===== src/rtl/samplerz_pkg.sv =====
// Shared constants for the SamplerZ base sampler: table geometry, the Falcon RCDT
// table and the sampler FSM state type.
package samplerz_pkg;

    localparam int TABLE_LEN = 18;
    localparam int RND_W     = 72;
    localparam int Z_W       = 5;
    localparam int IDX_W     = $clog2(TABLE_LEN);

    // Falcon reverse cumulative distribution table, strictly descending.
    localparam logic [RND_W-1:0] RCDT [TABLE_LEN] = '{
        72'd3024686241123004913666,
        72'd1564742784480091954050,
        72'd636254429462080897535,
        72'd199560484645026482916,
        72'd47667343854657281903,
        72'd8595902006365044063,
        72'd1163297957344668388,
        72'd117656387352093658,
        72'd8867391802663976,
        72'd496969357462633,
        72'd20680885154299,
        72'd638331848991,
        72'd14602316184,
        72'd247426747,
        72'd3104126,
        72'd28824,
        72'd198,
        72'd1
    };

    typedef enum logic [1:0] {
        IDLE = 2'd0,
        RUN  = 2'd1,
        DONE = 2'd2
    } state_e;

endpackage


===== src/rtl/base_sampler_cdt_if.sv =====
// Request/result bundle of the base sampler; stat_cnt exists only when
// BASE_SAMPLER_STATS_EN is defined.
interface base_sampler_cdt_if;
    import samplerz_pkg::*;

    logic             start;
    logic [RND_W-1:0] rnd_l;
    logic [RND_W-1:0] rnd_r;
    logic             busy;
    logic             done;
    logic             z0_valid;
    logic [Z_W-1:0]   z0_l;
    logic [Z_W-1:0]   z0_r;
`ifdef BASE_SAMPLER_STATS_EN
    logic [31:0]      stat_cnt;

    modport master (output start, rnd_l, rnd_r,
                    input  busy, done, z0_valid, z0_l, z0_r, stat_cnt);
    modport slave  (input  start, rnd_l, rnd_r,
                    output busy, done, z0_valid, z0_l, z0_r, stat_cnt);
`else
    modport master (output start, rnd_l, rnd_r,
                    input  busy, done, z0_valid, z0_l, z0_r);
    modport slave  (input  start, rnd_l, rnd_r,
                    output busy, done, z0_valid, z0_l, z0_r);
`endif

endinterface


===== src/rtl/cdt_cmp_lane.sv =====
// One sampler lane: holds its random word and counts table entries above it,
// comparing against one entry per cycle.
module cdt_cmp_lane
    import samplerz_pkg::*;
(
    input  logic             clk,
    input  logic             rst_n,
    input  logic             load_i,
    input  logic             step_i,
    input  logic [RND_W-1:0] rnd_i,
    input  logic [RND_W-1:0] entry_i,
    output logic [Z_W-1:0]   acc_d_o
);

    logic [RND_W-1:0] rnd_q;
    logic [Z_W-1:0]   acc_q;
    logic             gt;

    // Comparator runs every cycle regardless of state so activity is data independent.
    assign gt      = (rnd_q < entry_i);
    assign acc_d_o = acc_q + {{(Z_W-1){1'b0}}, gt};

    // NOTE: sequential state uses non-blocking assignments only, so every
    // register samples the pre-edge value of its neighbours.
    always_ff @(posedge clk or negedge rst_n) begin
        if (!rst_n) begin
            rnd_q <= '0;
            acc_q <= '0;
        end else if (load_i) begin
            rnd_q <= rnd_i;
            acc_q <= '0;
        end else if (step_i) begin
            acc_q <= acc_d_o;
        end
    end

endmodule


===== src/rtl/base_sampler_cdt.sv =====
// Constant-time bimodal CDT base sampler: both lanes walk all TABLE_LEN entries.
// Optional BASE_SAMPLER_STATS_EN adds a saturating completed-pair counter.
module base_sampler_cdt
    import samplerz_pkg::*;
(
    input  logic               clk,
    input  logic               rst_n,
    base_sampler_cdt_if.slave  bus
);

    state_e           state_q;
    logic [IDX_W-1:0] idx_q;
    logic             busy_q;
    logic             done_q;
    logic             valid_q;
    logic [Z_W-1:0]   z0_l_q;
    logic [Z_W-1:0]   z0_r_q;
    logic [Z_W-1:0]   acc_l_d;
    logic [Z_W-1:0]   acc_r_d;
    logic             accept;
    logic             step;
    logic             last;
    logic [RND_W-1:0] entry;

    assign accept = bus.start && (state_q != RUN);
    assign step   = (state_q == RUN);
    assign last   = step && (idx_q == IDX_W'(TABLE_LEN - 1));
    assign entry  = RCDT[idx_q];

    cdt_cmp_lane u_lane_l (
        .clk     (clk),
        .rst_n   (rst_n),
        .load_i  (accept),
        .step_i  (step),
        .rnd_i   (bus.rnd_l),
        .entry_i (entry),
        .acc_d_o (acc_l_d)
    );

    cdt_cmp_lane u_lane_r (
        .clk     (clk),
        .rst_n   (rst_n),
        .load_i  (accept),
        .step_i  (step),
        .rnd_i   (bus.rnd_r),
        .entry_i (entry),
        .acc_d_o (acc_r_d)
    );

    always_ff @(posedge clk or negedge rst_n) begin
        if (!rst_n) begin
            state_q <= IDLE;
            idx_q   <= '0;
            busy_q  <= 1'b0;
            done_q  <= 1'b0;
            valid_q <= 1'b0;
            z0_l_q  <= '0;
            z0_r_q  <= '0;
        end else begin
            done_q <= 1'b0;
            case (state_q)
                RUN: begin
                    if (last) begin
                        idx_q   <= '0;
                        busy_q  <= 1'b0;
                        done_q  <= 1'b1;
                        valid_q <= 1'b1;
                        z0_l_q  <= acc_l_d;
                        z0_r_q  <= acc_r_d;
                        state_q <= DONE;
                    end else begin
                        idx_q <= idx_q + 1'b1;
                    end
                end
                default: begin
                    // IDLE and DONE both accept a new pair; results hold until then.
                    if (bus.start) begin
                        idx_q   <= '0;
                        busy_q  <= 1'b1;
                        valid_q <= 1'b0;
                        state_q <= RUN;
                    end
                end
            endcase
        end
    end

    assign bus.busy     = busy_q;
    assign bus.done     = done_q;
    assign bus.z0_valid = valid_q;
    assign bus.z0_l     = z0_l_q;
    assign bus.z0_r     = z0_r_q;

`ifdef BASE_SAMPLER_STATS_EN
    logic [31:0] stat_q;

    always_ff @(posedge clk or negedge rst_n) begin
        if (!rst_n) begin
            stat_q <= '0;
        end else if (done_q && (stat_q != 32'hFFFF_FFFF)) begin
            stat_q <= stat_q + 32'd1;
        end
    end

    assign bus.stat_cnt = stat_q;
`endif

endmodule


===== src/flat_wrapper.sv =====
// flat-port wrapper written by rule: the top's interface ports become plain ports
module base_sampler_cdt_flat import samplerz_pkg::*;
  (clk, rst_n, bus_start, bus_rnd_l, bus_rnd_r, bus_busy, bus_done, bus_z0_valid, bus_z0_l, bus_z0_r);
  base_sampler_cdt_if bus_i ();
  input  logic clk;
  input  logic rst_n;
  input wire logic [$bits(bus_i.start)-1:0] bus_start;
  input wire logic [$bits(bus_i.rnd_l)-1:0] bus_rnd_l;
  input wire logic [$bits(bus_i.rnd_r)-1:0] bus_rnd_r;
  output wire logic [$bits(bus_i.busy)-1:0] bus_busy;
  output wire logic [$bits(bus_i.done)-1:0] bus_done;
  output wire logic [$bits(bus_i.z0_valid)-1:0] bus_z0_valid;
  output wire logic [$bits(bus_i.z0_l)-1:0] bus_z0_l;
  output wire logic [$bits(bus_i.z0_r)-1:0] bus_z0_r;
  assign bus_i.start = bus_start;
  assign bus_i.rnd_l = bus_rnd_l;
  assign bus_i.rnd_r = bus_rnd_r;
  assign bus_busy = bus_i.busy;
  assign bus_done = bus_i.done;
  assign bus_z0_valid = bus_i.z0_valid;
  assign bus_z0_l = bus_i.z0_l;
  assign bus_z0_r = bus_i.z0_r;
  base_sampler_cdt u_core (.clk(clk), .rst_n(rst_n), .bus(bus_i));
endmodule

===== config.mk =====
export PLATFORM = asap7
export DESIGN_NAME = base_sampler_cdt_flat
export DESIGN_NICKNAME = d
export VERILOG_FILES = /design/src/rtl/samplerz_pkg.sv /design/src/rtl/base_sampler_cdt_if.sv /design/src/rtl/cdt_cmp_lane.sv /design/src/rtl/base_sampler_cdt.sv /design/src/flat_wrapper.sv
export SDC_FILE = /design/constraint.sdc
export NUM_CORES = 1
export LEC_CHECK = 0
export ABC_AREA = 1
export BUFFER_PORTS_ARGS = -buffer_cell BUFx4_ASAP7_75t_R
export CAP_MARGIN = 20
export CORE_MARGIN = 3
export CORE_UTILIZATION = 40
export CORNER = TC
export CTS_BUF_LIST = BUFx4_ASAP7_75t_R BUFx8_ASAP7_75t_R
export CTS_CLUSTER_SIZE = 8
export DETAILED_ROUTE_END_ITERATION = 10
export GPL_ROUTABILITY_DRIVEN = 0
export RECOVER_POWER = 50
export SYNTH_ARGS = -nofsm -noshare
export SYNTH_HDL_FRONTEND = slang
export SYNTH_SLANG_ARGS = --single-unit

===== constraint.sdc =====
# times in ps, capacitances in fF
create_clock -name clk -period 650 [get_ports clk]
set_input_delay 32.5 -clock clk [delete_from_list [all_inputs] [get_ports clk]]
set_output_delay 32.5 -clock clk [all_outputs]
set_load 2 [all_outputs]

===== asap7_excerpts/config.mk =====
# Excerpt of asap7/config.mk
# The design's config.mk overrides what is set with ?=.
export DONT_USE_CELLS          = *x1p*_ASAP7* *xp*_ASAP7*
export DONT_USE_CELLS          += SDF* ICG*
export IO_PLACER_H             ?= M4
export IO_PLACER_V             ?= M5
export MIN_ROUTING_LAYER       ?= M2
export MIN_CLK_ROUTING_LAYER   ?= M4
export MAX_ROUTING_LAYER       ?= M7

===== asap7_excerpts/tech.lef =====
# Excerpt of asap7/lef/asap7_tech_1x_201209.lef
LAYER M1
  TYPE ROUTING ;
  DIRECTION VERTICAL ;
  PITCH 0.036 ;
  WIDTH 0.018 ;
END M1
LAYER M2
  TYPE ROUTING ;
  DIRECTION HORIZONTAL ;
  WIDTH 0.018 ;
  PITCH 0.045 0.036 ;
END M2
LAYER M3
  TYPE ROUTING ;
  DIRECTION VERTICAL ;
  PITCH 0.036 ;
  WIDTH 0.018 ;
END M3
LAYER M4
  TYPE ROUTING ;
  DIRECTION HORIZONTAL ;
  PITCH 0.048 ;
  WIDTH 0.024 ;
END M4
LAYER M5
  TYPE ROUTING ;
  DIRECTION VERTICAL ;
  PITCH 0.048 ;
  WIDTH 0.024 ;
END M5
LAYER M6
  TYPE ROUTING ;
  DIRECTION HORIZONTAL ;
  PITCH 0.064 ;
  WIDTH 0.032 ;
END M6
LAYER M7
  TYPE ROUTING ;
  DIRECTION VERTICAL ;
  PITCH 0.064 ;
  WIDTH 0.032 ;
  TYPE ROUTING ;
  DIRECTION VERTICAL ;
END M7
# Excerpt of asap7/lef/asap7sc7p5t_28_R_1x_220121a.lef
SITE asap7sc7p5t
  CLASS CORE ;
  SIZE 0.054 BY 0.270 ;
END asap7sc7p5t

===== asap7_excerpts/setRC.tcl =====
# Excerpt of asap7/setRC.tcl
# Resistance in kohm and capacitance in fF, per um of wire. Final timing uses extracted values instead.
set_layer_rc -layer M2 -resistance 4.62311E-02 -capacitance 1.84542E-01
set_layer_rc -layer M3 -resistance 3.63251E-02 -capacitance 1.53955E-01
set_layer_rc -layer M4 -resistance 2.03083E-02 -capacitance 1.89434E-01
set_layer_rc -layer M5 -resistance 1.93005E-02 -capacitance 1.71593E-01
set_layer_rc -layer M6 -resistance 1.18619E-02 -capacitance 1.76146E-01
set_layer_rc -layer M7 -resistance 1.25311E-02 -capacitance 1.47030E-01
set_wire_rc -signal -resistance 3.23151E-02 -capacitance 1.73323E-01
set_wire_rc -clock -resistance 5.13971E-02 -capacitance 1.44549E-01

===== asap7_excerpts/cells.lib =====
/* Parts of the Liberty data used for synthesis and timing (excerpt, values as in the source).
   Cells: for some kinds of gate, the type with the most total area after synthesis of the first
   run. Some cells of the worst setup path after synthesis of the first run are included. Some of
   that path's arcs have their delay table, with only the index points near the path's slews and
   loads. All files have the units and conditions of the first. Everything else is left out. */
/* asap7/lib/NLDM/asap7sc7p5t_AO_RVT_TT_nldm_211120.lib.gz */
library (asap7sc7p5t_AO_RVT_TT_nldm_211120) {
  delay_model : table_lookup;
  capacitive_load_unit (1,ff);
  leakage_power_unit : "1pW";
  time_unit : "1ps";
  voltage_unit : "1V";
  nom_temperature : 25;
  nom_voltage : 0.7;
  operating_conditions (PVT_0P7V_25C) {
    process : 1;
    temperature : 25;
    voltage : 0.7;
  }
  lu_table_template (delay_template_7x7_x1) {
    variable_1 : input_net_transition;
    variable_2 : total_output_net_capacitance;
  }
  cell (AO21x1_ASAP7_75t_R) {
    area : 0.08748;
    leakage_power () {
      value : 121.333;
    }
    pin (Y) {
      direction : output;
      function : "(A1 * A2) + (B)";
      max_capacitance : 46.08;
    }
    pin (A1) {
      direction : input;
      capacitance : 0.556025;
    }
    pin (A2) {
      direction : input;
      capacitance : 0.57002;
    }
    pin (B) {
      direction : input;
      capacitance : 0.570737;
    }
  }
  cell (AOI21x1_ASAP7_75t_R) {
    area : 0.11664;
    pin (Y) {
      direction : output;
      function : "(!A1 * !B) + (!A2 * !B)";
      max_capacitance : 23.04;
      timing () {
        related_pin : "A1";
        timing_sense : negative_unate;
        timing_type : combinational;
        cell_rise (delay_template_7x7_x1) {
          index_1 ("5, 10, 20");
          index_2 ("5.76, 11.52");
          values ( \
            "29.631, 51.928", \
            "31.0021, 53.3398", \
            "33.635, 56.0495" \
          );
        }
      }
    }
    pin (A1) {
      direction : input;
      capacitance : 1.11252;
    }
    pin (A2) {
      direction : input;
      capacitance : 0.963289;
    }
    pin (B) {
      direction : input;
      capacitance : 1.13437;
    }
  }
}
/* asap7/lib/NLDM/asap7sc7p5t_INVBUF_RVT_TT_nldm_220122.lib.gz */
library (asap7sc7p5t_INVBUF_RVT_TT_nldm_211120) {
  lu_table_template (delay_template_7x7_x1) {
    variable_1 : input_net_transition;
    variable_2 : total_output_net_capacitance;
  }
  cell (INVx2_ASAP7_75t_R) {
    area : 0.05832;
    pin (Y) {
      direction : output;
      function : "!A";
      max_capacitance : 92.16;
      timing () {
        related_pin : "A";
        timing_sense : negative_unate;
        timing_type : combinational;
        cell_rise (delay_template_7x7_x1) {
          index_1 ("10, 20, 40");
          index_2 ("1.44, 2.88, 5.76");
          values ( \
            "8.27935, 11.1874, 16.9408", \
            "11.0707, 14.8192, 20.7805", \
            "14.8689, 20.0835, 27.8112" \
          );
        }
      }
    }
    pin (A) {
      direction : input;
      capacitance : 1.19281;
    }
  }
}
/* asap7/lib/NLDM/asap7sc7p5t_OA_RVT_TT_nldm_211120.lib.gz */
library (asap7sc7p5t_OA_RVT_TT_nldm_211120) {
  lu_table_template (delay_template_7x7_x1) {
    variable_1 : input_net_transition;
    variable_2 : total_output_net_capacitance;
  }
  cell (OAI21x1_ASAP7_75t_R) {
    area : 0.11664;
    pin (Y) {
      direction : output;
      function : "(!A1 * !A2) + (!B)";
      max_capacitance : 46.08;
      timing () {
        related_pin : "A2";
        timing_sense : negative_unate;
        timing_type : combinational;
        cell_fall (delay_template_7x7_x1) {
          index_1 ("10, 20");
          index_2 ("1.44, 2.88, 5.76, 11.52, 23.04");
          values ( \
            "11.2579, 15.4091, 23.6117, 39.9646, 72.624", \
            "13.4981, 17.8524, 26.0543, 42.4635, 75.1129" \
          );
        }
      }
    }
    pin (A1) {
      direction : input;
      capacitance : 1.1124;
    }
    pin (A2) {
      direction : input;
      capacitance : 0.952497;
    }
    pin (B) {
      direction : input;
      capacitance : 1.25069;
    }
  }
}
/* asap7/lib/NLDM/asap7sc7p5t_SEQ_RVT_TT_nldm_220123.lib */
library (asap7sc7p5t_SEQ_RVT_TT_nldm_220123) {
  cell (DFFASRHQNx1_ASAP7_75t_R) {
    area : 0.37908;
    leakage_power () {
      value : 288.555;
    }
    pin (QN) {
      direction : output;
      function : "IQN";
      max_capacitance : 46.08;
    }
    pin (CLK) {
      direction : input;
      capacitance : 0.462899;
    }
    pin (D) {
      direction : input;
      capacitance : 0.561679;
    }
    pin (RESETN) {
      direction : input;
      capacitance : 0.73979;
    }
    pin (SETN) {
      direction : input;
      capacitance : 1.07945;
    }
    ff (IQN,IQNN) {
      clear : "!SETN";
      clocked_on : "CLK";
      next_state : "!D";
      preset : "!RESETN";
    }
  }
}
/* asap7/lib/NLDM/asap7sc7p5t_SIMPLE_RVT_TT_nldm_211120.lib.gz */
library (asap7sc7p5t_SIMPLE_RVT_TT_nldm_211120) {
  lu_table_template (delay_template_7x7_x1) {
    variable_1 : input_net_transition;
    variable_2 : total_output_net_capacitance;
  }
  cell (NAND3x1_ASAP7_75t_R) {
    area : 0.16038;
    pin (Y) {
      direction : output;
      function : "(!A) + (!B) + (!C)";
      max_capacitance : 46.08;
      timing () {
        related_pin : "A";
        timing_sense : negative_unate;
        timing_type : combinational;
        cell_rise (delay_template_7x7_x1) {
          index_1 ("10, 20, 40");
          index_2 ("0.72, 1.44, 2.88, 5.76");
          values ( \
            "11.3583, 14.5689, 20.5383, 32.164", \
            "14.7133, 18.0417, 23.9237, 35.6687", \
            "19.5648, 24.0707, 31.2752, 42.906" \
          );
        }
      }
    }
    pin (A) {
      direction : input;
      capacitance : 1.29358;
    }
    pin (B) {
      direction : input;
      capacitance : 1.26033;
    }
    pin (C) {
      direction : input;
      capacitance : 1.208;
    }
  }
  cell (NOR2x1_ASAP7_75t_R) {
    area : 0.08748;
    leakage_power () {
      value : 82.0628;
    }
    pin (Y) {
      direction : output;
      function : "(!A * !B)";
      max_capacitance : 46.08;
    }
    pin (A) {
      direction : input;
      capacitance : 1.00136;
    }
    pin (B) {
      direction : input;
      capacitance : 1.01718;
    }
  }
  cell (NOR3x2_ASAP7_75t_R) {
    area : 0.2916;
    pin (Y) {
      direction : output;
      function : "(!A * !B * !C)";
      max_capacitance : 92.16;
      timing () {
        related_pin : "A";
        timing_sense : negative_unate;
        timing_type : combinational;
        cell_rise (delay_template_7x7_x1) {
          index_1 ("20, 40");
          index_2 ("2.88, 5.76");
          values ( \
            "16.7221, 22.5964", \
            "20.843, 28.2476" \
          );
        }
      }
    }
    pin (A) {
      direction : input;
      capacitance : 2.66285;
    }
    pin (B) {
      direction : input;
      capacitance : 2.60414;
    }
    pin (C) {
      direction : input;
      capacitance : 2.40228;
    }
  }
}

Cells and area after synthesis of the first run, for the excerpt's cell types
- cells by type (cell ; number ; area of all instances (sq um)):
    DFFASRHQNx1 ; 172 ; 65.202
    NOR2x1 ; 323 ; 28.256
    AO21x1 ; 177 ; 15.484
    AOI21x1 ; 105 ; 12.247
    OAI21x1 ; 99 ; 11.547
    NAND3x1 ; 27 ; 4.330
    NOR3x2 ; 2 ; 0.583
    INVx2 ; 8 ; 0.467
    types not in the excerpt (32) ; 657 ; 62.446
    all cells ; 1570 ; 200.562

Cell delays on the worst setup path before layout of the first run
No wires, ideal clock.
- path type: register to register
- launch clock arrival: 0.0 ps
- arc by arc (cell ; timing arc ; edges ; input slew (ps) ; fanout ; load (fF) ; arc delay (ps)):
    DFFASRHQNx1 ; CLK to QN ; rise to fall ; 0.0 ; 1 ; 1.20 ; 54.5
    BUFx6f ; A to Y ; fall to fall ; 25.6 ; 6 ; 8.26 ; 26.8
    BUFx12f ; A to Y ; fall to fall ; 14.4 ; 10 ; 9.95 ; 21.4
    AOI21x1 ; A1 to Y ; fall to rise ; 11.3 ; 6 ; 8.48 ; 41.9
    NOR2x2 ; B to Y ; rise to fall ; 78.7 ; 4 ; 3.81 ; 28.8
    INVx2 ; A to Y ; fall to rise ; 31.1 ; 1 ; 0.95 ; 11.6
    OAI21x1 ; A2 to Y ; rise to fall ; 12.6 ; 4 ; 6.34 ; 25.9
    AOI21x1 ; A2 to Y ; fall to rise ; 44.5 ; 2 ; 1.53 ; 22.4
    NOR2x1 ; A to Y ; rise to fall ; 27.0 ; 1 ; 1.29 ; 17.7
    NAND3x1 ; A to Y ; fall to rise ; 18.2 ; 2 ; 2.08 ; 20.0
    NOR2x1 ; A to Y ; rise to fall ; 31.7 ; 1 ; 1.85 ; 21.3
    NAND2x2 ; A to Y ; fall to rise ; 22.7 ; 2 ; 1.58 ; 16.7
    NOR2x1 ; A to Y ; rise to fall ; 16.9 ; 1 ; 0.99 ; 13.7
    NAND2x1 ; B to Y ; fall to rise ; 14.0 ; 1 ; 0.95 ; 12.5
    OAI21x1 ; A2 to Y ; rise to fall ; 18.6 ; 2 ; 3.21 ; 18.5
    NOR3x2 ; A to Y ; fall to rise ; 26.4 ; 5 ; 4.85 ; 22.4
    NAND3x1 ; A to Y ; rise to fall ; 34.1 ; 2 ; 1.87 ; 17.5
    XOR2x2 ; A to Y ; fall to fall ; 22.5 ; 2 ; 1.91 ; 32.8
    OAI21x1 ; A2 to Y ; fall to rise ; 13.6 ; 1 ; 0.56 ; 11.9
- arrival: 438.3 ps
- data required time: 621.8 ps
- slack: 183.5 ps

==> results of run 1 <==
[state kept, by name, summed over array words and instances, names as in the netlist]
| register | cells |
|---|---|
| u_core.bus.done | 1 |
| u_core.bus.z0_l | 5 |
| u_core.bus.z0_r | 5 |
| u_core.bus.z0_valid | 1 |
| u_core.idx_q | 5 |
| u_core.state_q | 1 |
| u_core.u_lane_l.acc_q | 5 |
| u_core.u_lane_l.rnd_q | 72 |
| u_core.u_lane_r.acc_q | 5 |
| u_core.u_lane_r.rnd_q | 72 |
[worst reg2reg max path, stage by stage, from the launching register on]
cell         delay, ps
DFFASRHQNx1        100
BUFx3               65
AOI21x1             54
NAND2x2             45
AOI21x1             35
XOR2x1              35
NAND2x1             15
NOR2x1              20
NAND2x2             19
INVx2               11
NAND2x2             16
INVx1               13
AOI21x1             16
AOI21x1             22
NOR3x2              30
NAND2x2             20
OAI21x1             16
NAND2x1             17
OAI21x1             14
[metrics by stage]
| stage | hold WS [ps] | utilization, % | setup slack [ps] | std cells | area, µm² |
|---|---|---|---|---|---|
| after CTS | 0.06006 | 49.49 | 68.28 | 2255 | 244.9 |
| final | 5.898 | 50.21 | 59.31 | 2306 | 248.5 |
| after global routing | -0.7203 | 50.21 | 39.76 | 2306 | 248.5 |
| after floorplan | 11.34 | - | 183.5 | 1741 | 208.0 |
| after global placement | 56.34 | 45.71 | 75.55 | 2031 | 226.3 |
| after detailed placement | 55.65 | 45.71 | 69.21 | 2031 | 226.3 |
[cells in the mapped netlist, types with 5 or more instances]
| cell type | count | area [µm²] |
|---|---|---|
| AO21x1 | 177 | 15.48 |
| AOI21x1 | 105 | 12.25 |
| AOI22x1 | 8 | 1.166 |
| NAND2x2 | 16 | 2.333 |
| INVx1 | 167 | 7.305 |
| BUFx4f | 7 | 0.8165 |
| INVx2 | 8 | 0.4666 |
| NAND3x1 | 27 | 4.330 |
| OAI21x1 | 99 | 11.55 |
| NOR3x1 | 9 | 1.443 |
| OR3x1 | 7 | 0.6124 |
| AND3x1 | 8 | 0.6998 |
| OA21x2 | 16 | 1.633 |
| NAND2x1 | 176 | 15.40 |
| DFFASRHQNx1 | 172 | 65.20 |
| OAI22x1 | 12 | 1.750 |
| NOR2x2 | 6 | 0.8748 |
| AND2x2 | 34 | 2.974 |
| XNOR2x2 | 19 | 3.047 |
| XOR2x1 | 7 | 1.225 |
| BUFx6f | 7 | 1.021 |
| XOR2x2 | 64 | 10.26 |
| OR2x2 | 6 | 0.5249 |
| BUFx3 | 5 | 0.4374 |
| NOR2x1 | 323 | 28.26 |
| BUFx2 | 37 | 2.697 |
| MAJx2 | 25 | 3.281 |
[final timing paths]
check | start | end | slack, ps | cells after the start
max | u_core.idx_q[2] | u_core.u_lane_l.acc_q[3] | 59 | 18
min | bus_rnd_l[27] | u_core.u_lane_l.rnd_q[27] | 6 | 3
max reg2reg | u_core.idx_q[2] | u_core.u_lane_l.acc_q[3] | 59 | 18
min reg2reg | u_core.u_lane_l.acc_q[1] | u_core.u_lane_l.acc_q[1] | 67 | 1
max in group asynchronous | rst_n | u_core.u_lane_l.rnd_q[62] | 395 | 5
min in group asynchronous | rst_n | u_core.u_lane_l.rnd_q[38] | 28 | 4
[per-layer routing]
layer	wire length (µm)	GRT usage [%]
M7	0	0
M2	1949	16.45
M6	0	0
M5	272	2.896
M4	465	3.132
M3	2378	14.55
[what timing repair did]
| item | in CTS | in global routing |
|---|---|---|
| endpoints found under the hold margin | 201 | 51 |
| hold buffers | 193 | 51 |
| setup buffers | 0 | 0 |
[cell type report]
type	instances	area [µm²]
sequential	172	65.20
tap	164	4.782
multi-input combinational	1164	122.2
tie	172	7.523
fill	2668	246.4
clock inverter	12	1.298
clock buffer	19	3.324
inverter	175	7.771
timing repair buffer	428	36.44
[cells by family after synthesis]
logic type	Yosys count	synth area share [%]
AND/OR/NAND/NOR	616	29.13
XOR/XNOR	92	7.422
flip-flops	172	32.51
other	1	0.02181
adder cells (fa/ha/maj)	25	1.636
buffers and inverters	233	6.543
AO/OA/AOI/OAI	431	22.74
==> out/qor.txt, run 1 <==
Via Count: 15120
Minimum clock period: 590.7 ps
Num ports: 160
Share of layout cells above drive strength 1: 31.00%
WL/cell: 2.196 µm
Critical path type: register to register
CP endpoint kind: register
Failing checks: max-slew violations
Crit path cell chain: BUFx3 > AOI21x1 > NAND2x2 > AOI21x1 > XOR2x1 > NAND2x1 > NOR2x1 > NAND2x2 > INVx2 > NAND2x2 > INVx1 > AOI21x1 > AOI21x1 > NOR3x2 > NAND2x2 > OAI21x1 > NAND2x1 > OAI21x1
Final Hold Fails: 0
Mapped Area: 200.6 µm²
Top Family by Delay on Critical Path: simple AND/OR/NAND/NOR gates
Final nets: 2277
IO Port Bufs: 159
Clock Root Buffer: BUFx8
CTS tree: done
Overall Global Routing Usage: 7.555%
Vias in the first global route: 14180
Post-synthesis sequential area ratio: 32.51%
Slew Limit Headroom: -23.23%
Final ANT Viol Nets: 0
Area of the die: 806.1 µm²
Worst slew pin tran: 394.3 ps
Max Cap Viol: 0
Initial cell density of the core: 40.52%
CTS Buffer Depth: 2
Crit path buffers/inverters: 3
Synth warnings: 1
Status: finished, violations left
First-pass GRT wire length: 7603 µm
Yosys cell types: 40
Slew Viols, Final: 82
#FFs+latches synth: 172
Drt drc: 0
Max Clock Skew: 9.938 ps
RSZ-0062 raised after global routing: no
ANT cells: 0
Setup TNS Final: 0 ps
Worst-Skew Late Latency: 75 ps
Final Cycle Share: 90.88%
Core Rows: 82
DR iter-0 viols: 293
Grt ovf: 0
CP Launch Type: register
CP max stage cell: DFFASRHQNx1
Die width: 28.39 µm
Final setup viols: 0
WL final: 5065 µm
Commonest non-fill, non-tap cell in the layout: NOR2x1
Core footprint: 495.0 µm²
Router iterations before antenna repair: 4
Avg Cell Area, Syn: 0.1277 µm²
HP Class: input pin to register
Die height: 28.39 µm
Post-DP HPWL: 4012 µm
Sink Count: 172
Clock-pin slew on the worst setup and hold paths: 20 ps
Vias/cell: 6.555
Synth Flop Type: DFFASRHQNx1
Largest net degree at the start of global routing: 90
H-Tree Depth: 4
Synth-to-layout area growth: 23.92%
Max Clk Rate: 1693 MHz
Required time of the critical path: 696 ps
Most frequent cells in the layout: 323 x NOR2x1, 247 x BUFx2, 177 x AO21x1, 176 x NAND2x1
CTS-repair resized insts: 0
Crit path largest cell delay: 100 ps
Arrival time at the worst endpoint: 637 ps
CTS Buf Count: 17
Synth Instances: 1570
Max FO, Critical Path: 18
Ys async rst share: 100.0%
Power of run 1 is not shown: default switching activity piles up to over one toggle a cycle in this logic, so the estimate is an artifact.
==> run 2: changes to the inputs <==
--- a/config.mk
+++ b/config.mk
@@ -8,7 +8,6 @@
 export ABC_AREA = 1
 export BUFFER_PORTS_ARGS = -buffer_cell BUFx4_ASAP7_75t_R
 export CAP_MARGIN = 20
-export CORE_MARGIN = 3
 export CORE_UTILIZATION = 40
 export CORNER = TC
 export CTS_BUF_LIST = BUFx4_ASAP7_75t_R BUFx8_ASAP7_75t_R
@@ -16,6 +15,7 @@
 export DETAILED_ROUTE_END_ITERATION = 10
 export GPL_ROUTABILITY_DRIVEN = 0
 export RECOVER_POWER = 50
+export REMOVE_ABC_BUFFERS = 1
 export SYNTH_ARGS = -nofsm -noshare
 export SYNTH_HDL_FRONTEND = slang
 export SYNTH_SLANG_ARGS = --single-unit
==> run 2 against run 1 <==
Compared with the run above:
- the flow finishes with violations (max-capacitance violations, max-slew violations)
- maximum frequency rose by 3.2%
- global-route usage is 2.3 points higher
- critical path depth is 1 higher
- first-iteration DRC count decreased by 12%
- die area decreased by 26%
- clock skew up 3.3 ps
- setup slack improved by 18 ps
- design area is 0.21% higher
- critical path type unchanged
- critical endpoint unchanged
==> out/qor.txt, run 2 (synthesis gave the netlist of run 1 again) <==
Status: finished, violations left (unchanged)
Failing checks: max-capacitance violations, max-slew violations (was max-slew violations)
Post-DP HPWL: 3650 µm (was 4012 µm)
CTS tree: done (unchanged)
Clock-pin slew on the worst setup and hold paths: 18 ps (was 20 ps)
Commonest non-fill, non-tap cell in the layout: NOR2x1 (unchanged)
Most frequent CP cell: NAND2x2
Core footprint: 495.0 µm² (unchanged)
CP Capture Point: u_core.u_lane_l.acc_q[3] (unchanged)
Num ports: 160 (unchanged)
CP Launch Type: register (unchanged)
Worst R2R Start: u_core.idx_q[0] (was u_core.idx_q[2])
Slew Viols, Final: 105 (was 82)
Required time of the critical path: 696 ps (about the same)
IO Port Bufs: 159 (unchanged)
Final ANT Viol Nets: 0 (unchanged)
M3 WL: 2339 µm (was 2378 µm)
Vias/cell: 6.525 (was 6.555)
CTS Buffer Depth: 2 (unchanged)
Max Cap Viol: 1 (was 0)
Final nets: 2282 (was 2277)
Critical path type: register to register (unchanged)
HP Class: input pin to register (unchanged)
WL final: 4690 µm (was 5065 µm)
Crit path largest cell delay: 93 ps (was 100 ps)
Overall Global Routing Usage: 9.826% (was 7.555%)
First-pass GRT wire length: 7335 µm (was 7603 µm)
Synth-to-layout area growth: 24.17% (was 23.92%)
Area of the die: 595.0 µm² (was 806.1 µm²)
Final Hold Fails: 0 (unchanged)
Arrival time at the worst endpoint: 619 ps (was 637 ps)
Die width: 24.39 µm (was 28.39 µm)
Setup TNS Final: 0 ps (unchanged)
Core Rows: 82 (unchanged)
Slew Limit Headroom: -78.37% (was -23.23%)
Worst-Skew Late Latency: 78 ps (was 75 ps)
Most frequent cells in the layout: 323 x NOR2x1, 257 x BUFx2, 177 x AO21x1, 176 x NAND2x1 (was 323 x NOR2x1, 247 x BUFx2, 177 x AO21x1, 176 x NAND2x1)
Clock Root Buffer: BUFx8 (unchanged)
Top Layer Used: M5 (unchanged)
Max FO, Critical Path: 7 (was 18)
Final Cycle Share: 88.09% (was 90.88%)
H-Tree Depth: 4 (unchanged)
CP endpoint kind: register (unchanged)
R2r endpoint: u_core.u_lane_l.acc_q[3] (unchanged)
RSZ-0062 raised after global routing: no (unchanged)
Share of layout cells above drive strength 1: 31.19% (was 31.00%)
WL M4: 325 µm (was 465 µm)
Minimum clock period: 572.6 ps (was 590.7 ps)
R2r worst-path depth: 19 (was 18)
Worst Setup SP: u_core.idx_q[0] (was u_core.idx_q[2])
Via Count: 15090 (was 15120)
DR iter-0 viols: 257 (was 293)
Grt ovf: 0 (unchanged)
Sink Count: 172 (unchanged)
Vias in the first global route: 14310 (was 14180)
Worst slew pin tran: 570.8 ps (was 394.3 ps)
Top Family by Delay on Critical Path: simple AND/OR/NAND/NOR gates (unchanged)
Max Clk Rate: 1746 MHz (was 1693 MHz)
Wl on M2: 1905 µm (was 1949 µm)
Router iterations before antenna repair: 4 (unchanged)
Largest net degree at the start of global routing: 105 (was 90)
Initial cell density of the core: 40.52% (unchanged)
Final setup viols: 0 (unchanged)
Crit path cell chain: BUFx3 > NOR2x1 > INVx1 > NAND2x2 > AOI21x1 > XOR2x1 > NAND2x1 > NOR2x1 > NAND2x2 > INVx2 > NAND2x2 > NOR2x2 > NAND2x1 > OAI21x1 > NOR3x2 > NAND2x2 > OAI21x1 > NAND2x1 > OAI21x1 (was BUFx3 > AOI21x1 > NAND2x2 > AOI21x1 > XOR2x1 > NAND2x1 > NOR2x1 > NAND2x2 > INVx2 > NAND2x2 > INVx1 > AOI21x1 > AOI21x1 > NOR3x2 > NAND2x2 > OAI21x1 > NAND2x1 > OAI21x1)
Crit path buffers/inverters: 3 (unchanged)
CTS Buf Count: 17 (unchanged)
WL/cell: 2.029 µm (was 2.196 µm)
Largest registers: u_core.u_lane_l.rnd_q: 72 flops, u_core.u_lane_r.rnd_q: 72 flops (unchanged)
CP max stage cell: DFFASRHQNx1 (unchanged)
Drt drc: 0 (unchanged)
ANT cells: 0 (unchanged)
Reg2reg setup slack: 77 ps (was 59 ps)
Max Clock Skew: 13.21 ps (was 9.938 ps)
Die height: 24.39 µm (was 28.39 µm)
Worst path depth: 19 (was 18)
CTS-repair resized insts: 0 (unchanged)
run 2: cell types whose count changed in the layout (fill, tap and decap cells not counted), moves of 3 or more:
cell / before / now
BUFx2: 247 / 257
BUFx3: 20 / 15
INVx2: 9 / 12
INVx3: 4 / 1
run 2: timing repair:
| item | 4_1_cts | 5_1_grt |
|---|---|---|
| setup buffers | 0 | 0 |
| hold buffers | 220 | 35 |
| endpoints found under the hold margin | 213 | 36 |
run 2: through the flow:
step	instance area (µm²)	hold WS [ps]	setup WS (ps)	utilization, %	instances
2_1_floorplan	202.7	11.34	-549.3	-	1683
3_3_place_gp	225.7	51.54	87.57	45.61	2025
3_5_place_dp	225.7	52.12	87.00	45.61	2025
4_1_cts	246.7	0.002429	84.96	49.84	2277
5_1_grt	249.0	-0.1689	53.56	50.32	2312
6_report	249.0	5.777	77.41	50.32	2312
run 2: layout make-up:
class                           count  area [µm²]
Multi-Input combinational cell   1164       122.2
Inverter                          175       7.771
Sequential cell                   172       65.20
Clock buffer                       20       3.426
Fill cell                        2648       245.9
Timing Repair Buffer              433       36.67
Tap cell                          164       4.782
Tie cell                          172       7.523
Clock inverter                     12       1.473
run 2: worst min path at each step:
| stage | from | endpoint | cells after the start |
|---|---|---|---|
| final | bus_rnd_r[8] | u_core.u_lane_r.rnd_q[8] | 3 |
| after global routing | bus_rnd_l[9] | u_core.u_lane_l.rnd_q[9] | 3 |
| after CTS | bus_rnd_r[23] | u_core.u_lane_r.rnd_q[23] | 3 |
| after detailed placement | rst_n | u_core.bus.done | 1 |
| after global placement | rst_n | u_core.bus.done | 1 |
| after floorplan | rst_n | u_core.bus.done | 0 |
run 2: tightest hold or removal path: stages:
cell and delay [ps]:
BUFx2 15, BUFx4 24, AO21x1 20
run 2: routing by layer:
layer	GRT usage, %	up-vias
M7	0	-
M6	0	0
M5	2.337	0
M4	2.561	121
M3	19.90	652
M2	23.17	8338
M1	-	5974
Power of run 2 is left out for the same reason.
==> run 3: changes to the inputs <==
--- a/config.mk
+++ b/config.mk
@@ -8,14 +8,18 @@
 export ABC_AREA = 1
 export BUFFER_PORTS_ARGS = -buffer_cell BUFx4_ASAP7_75t_R
 export CAP_MARGIN = 20
+export CELL_PAD_IN_SITES_DETAIL_PLACEMENT = 1
+export CELL_PAD_IN_SITES_GLOBAL_PLACEMENT = 2
 export CORE_UTILIZATION = 40
 export CORNER = TC
 export CTS_BUF_LIST = BUFx4_ASAP7_75t_R BUFx8_ASAP7_75t_R
 export CTS_CLUSTER_SIZE = 8
 export DETAILED_ROUTE_END_ITERATION = 10
 export GPL_ROUTABILITY_DRIVEN = 0
+export PLACE_DENSITY_LB_ADDON = 0.1
 export RECOVER_POWER = 50
 export REMOVE_ABC_BUFFERS = 1
+export SKIP_LAST_GASP = 1
 export SYNTH_ARGS = -nofsm -noshare
 export SYNTH_HDL_FRONTEND = slang
 export SYNTH_SLANG_ARGS = --single-unit
==> run 3 against run 2 <==
Compared with the run above:
- the run ends with max-slew violations unresolved
- setup slack worse by 29 ps
- critical path depth is 4 lower
- global-route usage is 0.97 points higher
- design area is 0.12% higher
- final cell count is 0.22% higher
- clock-buffer cell count stayed put
- critical endpoint is now u_core.u_lane_r.acc_q[4]
==> out/qor.txt, run 3 (synthesis gave the netlist of run 1 again) <==
Grt M2 use: 24.70% (was 23.17%)
Overall Global Routing Usage: 10.80% (was 9.826%)
Sink Count: 172 (unchanged)
Final setup viols: 0 (unchanged)
R2r worst-path depth: 15 (was 19)
CP max stage cell: DFFASRHQNx1 (unchanged)
Failing checks: max-slew violations (was max-capacitance violations, max-slew violations)
Max Clk Rate: 1663 MHz (was 1746 MHz)
Final ANT Viol Nets: 0 (unchanged)
Multi-input gate area: 122.2 µm² (unchanged)
Max FO, Critical Path: 12 (was 7)
Status: finished, violations left (unchanged)
Initial cell density of the core: 40.52% (unchanged)
Minimum clock period: 601.3 ps (was 572.6 ps)
Crit path largest cell delay: 121 ps (was 93 ps)
Min-Delay Endpoint: u_core.u_lane_l.rnd_q[44] (was u_core.u_lane_r.rnd_q[8])
Place WS: 61.46 ps (was 87.00 ps)
Max Clock Skew: 6.183 ps (was 13.21 ps)
CP endpoint kind: register (unchanged)
Worst-Skew Late Latency: 72 ps (was 78 ps)
R2r endpoint: u_core.u_lane_r.acc_q[4] (was u_core.u_lane_l.acc_q[3])
Post-DP HPWL: 3938 µm (was 3650 µm)
Setup slack after layout: 48.69 ps (was 77.41 ps)
H-Tree Depth: 4 (unchanged)
Max Cap Viol: 0 (was 1)
Reg area: 65.20 µm² (unchanged)
Clock-pin slew on the worst setup and hold paths: 20 ps (was 18 ps)
DR iter-0 viols: 274 (was 257)
Largest registers: u_core.u_lane_l.rnd_q: 72 flops, u_core.u_lane_r.rnd_q: 72 flops (unchanged)
Arrival time at the worst endpoint: 647 ps (was 619 ps)
HP Class: input pin to register (unchanged)
CTS tree: done (unchanged)
Area of the die: 595.0 µm² (unchanged)
Postcts setup bufs: 0 (unchanged)
Clock Root Buffer: BUFx8 (unchanged)
Die height: 24.39 µm (unchanged)
ANT cells: 0 (unchanged)
CTS Buffer Depth: 2 (unchanged)
Largest net degree at the start of global routing: 62 (was 105)
WL final: 5135 µm (was 4690 µm)
Top Family by Delay on Critical Path: simple AND/OR/NAND/NOR gates (unchanged)
Most frequent cells in the layout: 323 x NOR2x1, 259 x BUFx2, 177 x AO21x1, 176 x NAND2x1 (was 323 x NOR2x1, 257 x BUFx2, 177 x AO21x1, 176 x NAND2x1)
RSZ-0062 raised after global routing: no (unchanged)
Grt ovf: 0 (unchanged)
Vias/cell: 6.580 (was 6.525)
CP Launch Type: register (unchanged)
Critical path type: register to register (unchanged)
Final nets: 2287 (was 2282)
GR peak layer: M2 (unchanged)
CTS Buf Count: 17 (unchanged)
Vias in the first global route: 14880 (was 14310)
CTS-repair resized insts: 0 (unchanged)
Synth-to-layout area growth: 24.32% (was 24.17%)
GR Layer Usage M3: 22.88% (was 19.90%)
Router iterations before antenna repair: 4 (unchanged)
Reg2reg setup slack: 49 ps (was 77 ps)
Drt drc: 0 (unchanged)
Final Cycle Share: 92.51% (was 88.09%)
Worst path depth: 15 (was 19)
Most frequent CP cell: NOR2x1 (was NAND2x2)
Worst Hold Depth: 3 (unchanged)
Core footprint: 495.0 µm² (unchanged)
IO Port Bufs: 159 (unchanged)
Core Rows: 82 (unchanged)
Worst slew pin tran: 328.9 ps (was 570.8 ps)
Min-delay src: bus_rnd_l[44] (was bus_rnd_r[8])
Required time of the critical path: 696 ps (about the same)
Commonest non-fill, non-tap cell in the layout: NOR2x1 (unchanged)
# fillers: 3594 (was 2648)
First-pass GRT wire length: 7956 µm (was 7335 µm)
Crit path cell chain: NOR2x1 > NAND2x1 > NOR2x1 > XOR2x2 > NOR2x1 > NAND2x1 > NOR2x1 > NAND3x1 > NOR3x1 > NAND2x1 > OAI21x1 > NOR3x2 > NAND3x1 > XOR2x2 > OAI21x1 (was BUFx3 > NOR2x1 > INVx1 > NAND2x2 > AOI21x1 > XOR2x1 > NAND2x1 > NOR2x1 > NAND2x2 > INVx2 > NAND2x2 > NOR2x2 > NAND2x1 > OAI21x1 > NOR3x2 > NAND2x2 > OAI21x1 > NAND2x1 > OAI21x1)
Num ports: 160 (unchanged)
Via Count: 15250 (was 15090)
Crit path buffers/inverters: 0 (was 3)
Final Hold Fails: 0 (unchanged)
Slew Viols, Final: 29 (was 105)
Slew Limit Headroom: -2.770% (was -78.37%)
Share of layout cells above drive strength 1: 31.35% (was 31.19%)
Worst R2R Start: u_core.idx_q[0] (unchanged)
WL/cell: 2.216 µm (was 2.029 µm)
GRT M4 Usage: 2.449% (was 2.561%)
Die width: 24.39 µm (unchanged)
[run 3: changes by cell type in the layout (fill, tap and decap cells not counted), moves of 2 or more]
cell / before / now
INVx4: 1 / 3
INVx2: 12 / 9
BUFx6f: 2 / 4
BUFx2: 257 / 259
INVx3: 1 / 3
CKINVDCx5p33: 2 / 0
[run 3: routing by layer]
metal | wire length [µm] | vias to the layer above
M7 | 0 | -
M6 | 0 | 0
M5 | 125 | 0
M4 | 273 | 117
M3 | 2639 | 546
M2 | 2097 | 8594
M1 | - | 5989
[run 3: worst max-delay path by stage]
stage | startpoint | to | slack [ps]
2_1_floorplan | u_core.bus.z0_valid | u_core.u_lane_l.rnd_q[0] | -549
3_3_place_gp | u_core.idx_q[0] | u_core.bus.z0_r[4] | 71
3_5_place_dp | u_core.idx_q[0] | u_core.bus.z0_r[4] | 61
4_1_cts | u_core.idx_q[0] | u_core.u_lane_r.acc_q[4] | 60
5_1_grt | u_core.idx_q[0] | u_core.u_lane_r.acc_q[4] | 33
6_report | u_core.idx_q[0] | u_core.u_lane_r.acc_q[4] | 49
[run 3: cell type report]
| type | instances | area share (%) |
|---|---|---|
| multi-input combinational | 1164 | 49.01 |
| sequential | 172 | 26.15 |
| timing repair buffer | 438 | 14.92 |
| inverter | 175 | 3.117 |
| tie | 172 | 3.017 |
| tap | 164 | 1.918 |
| clock buffer | 20 | 1.345 |
| clock inverter | 12 | 0.5263 |
[run 3: worst reg2reg max path, delay by kind of cell (launching register included)]
kind	cells	stage delay, ps
AO/OA/AOI/OAI	2	32
XOR/XNOR	2	83
flip-flops	1	121
AND/OR/NAND/NOR	11	341
[run 3: stage by stage]
step	hold WS, ps	setup TNS, ps	std cells	instance area (µm²)	utilization [%]
final	6.953	0	2317	249.3	50.37
after global routing	0.001395	0	2317	249.3	50.37
after global placement	64.65	0	2029	226.1	45.69
after detailed placement	64.17	0	2029	226.1	45.69
after floorplan	11.34	-81185	1683	202.7	-
after CTS	0.004545	0	2316	249.4	50.39
[run 3: what timing repair did]
item | 4_1_cts | 5_1_grt
endpoints found under the hold margin | 225 | 1
hold buffers | 255 | 1
setup endpoints to repair | 0 | 0
Power of run 3 is left out for the same reason.
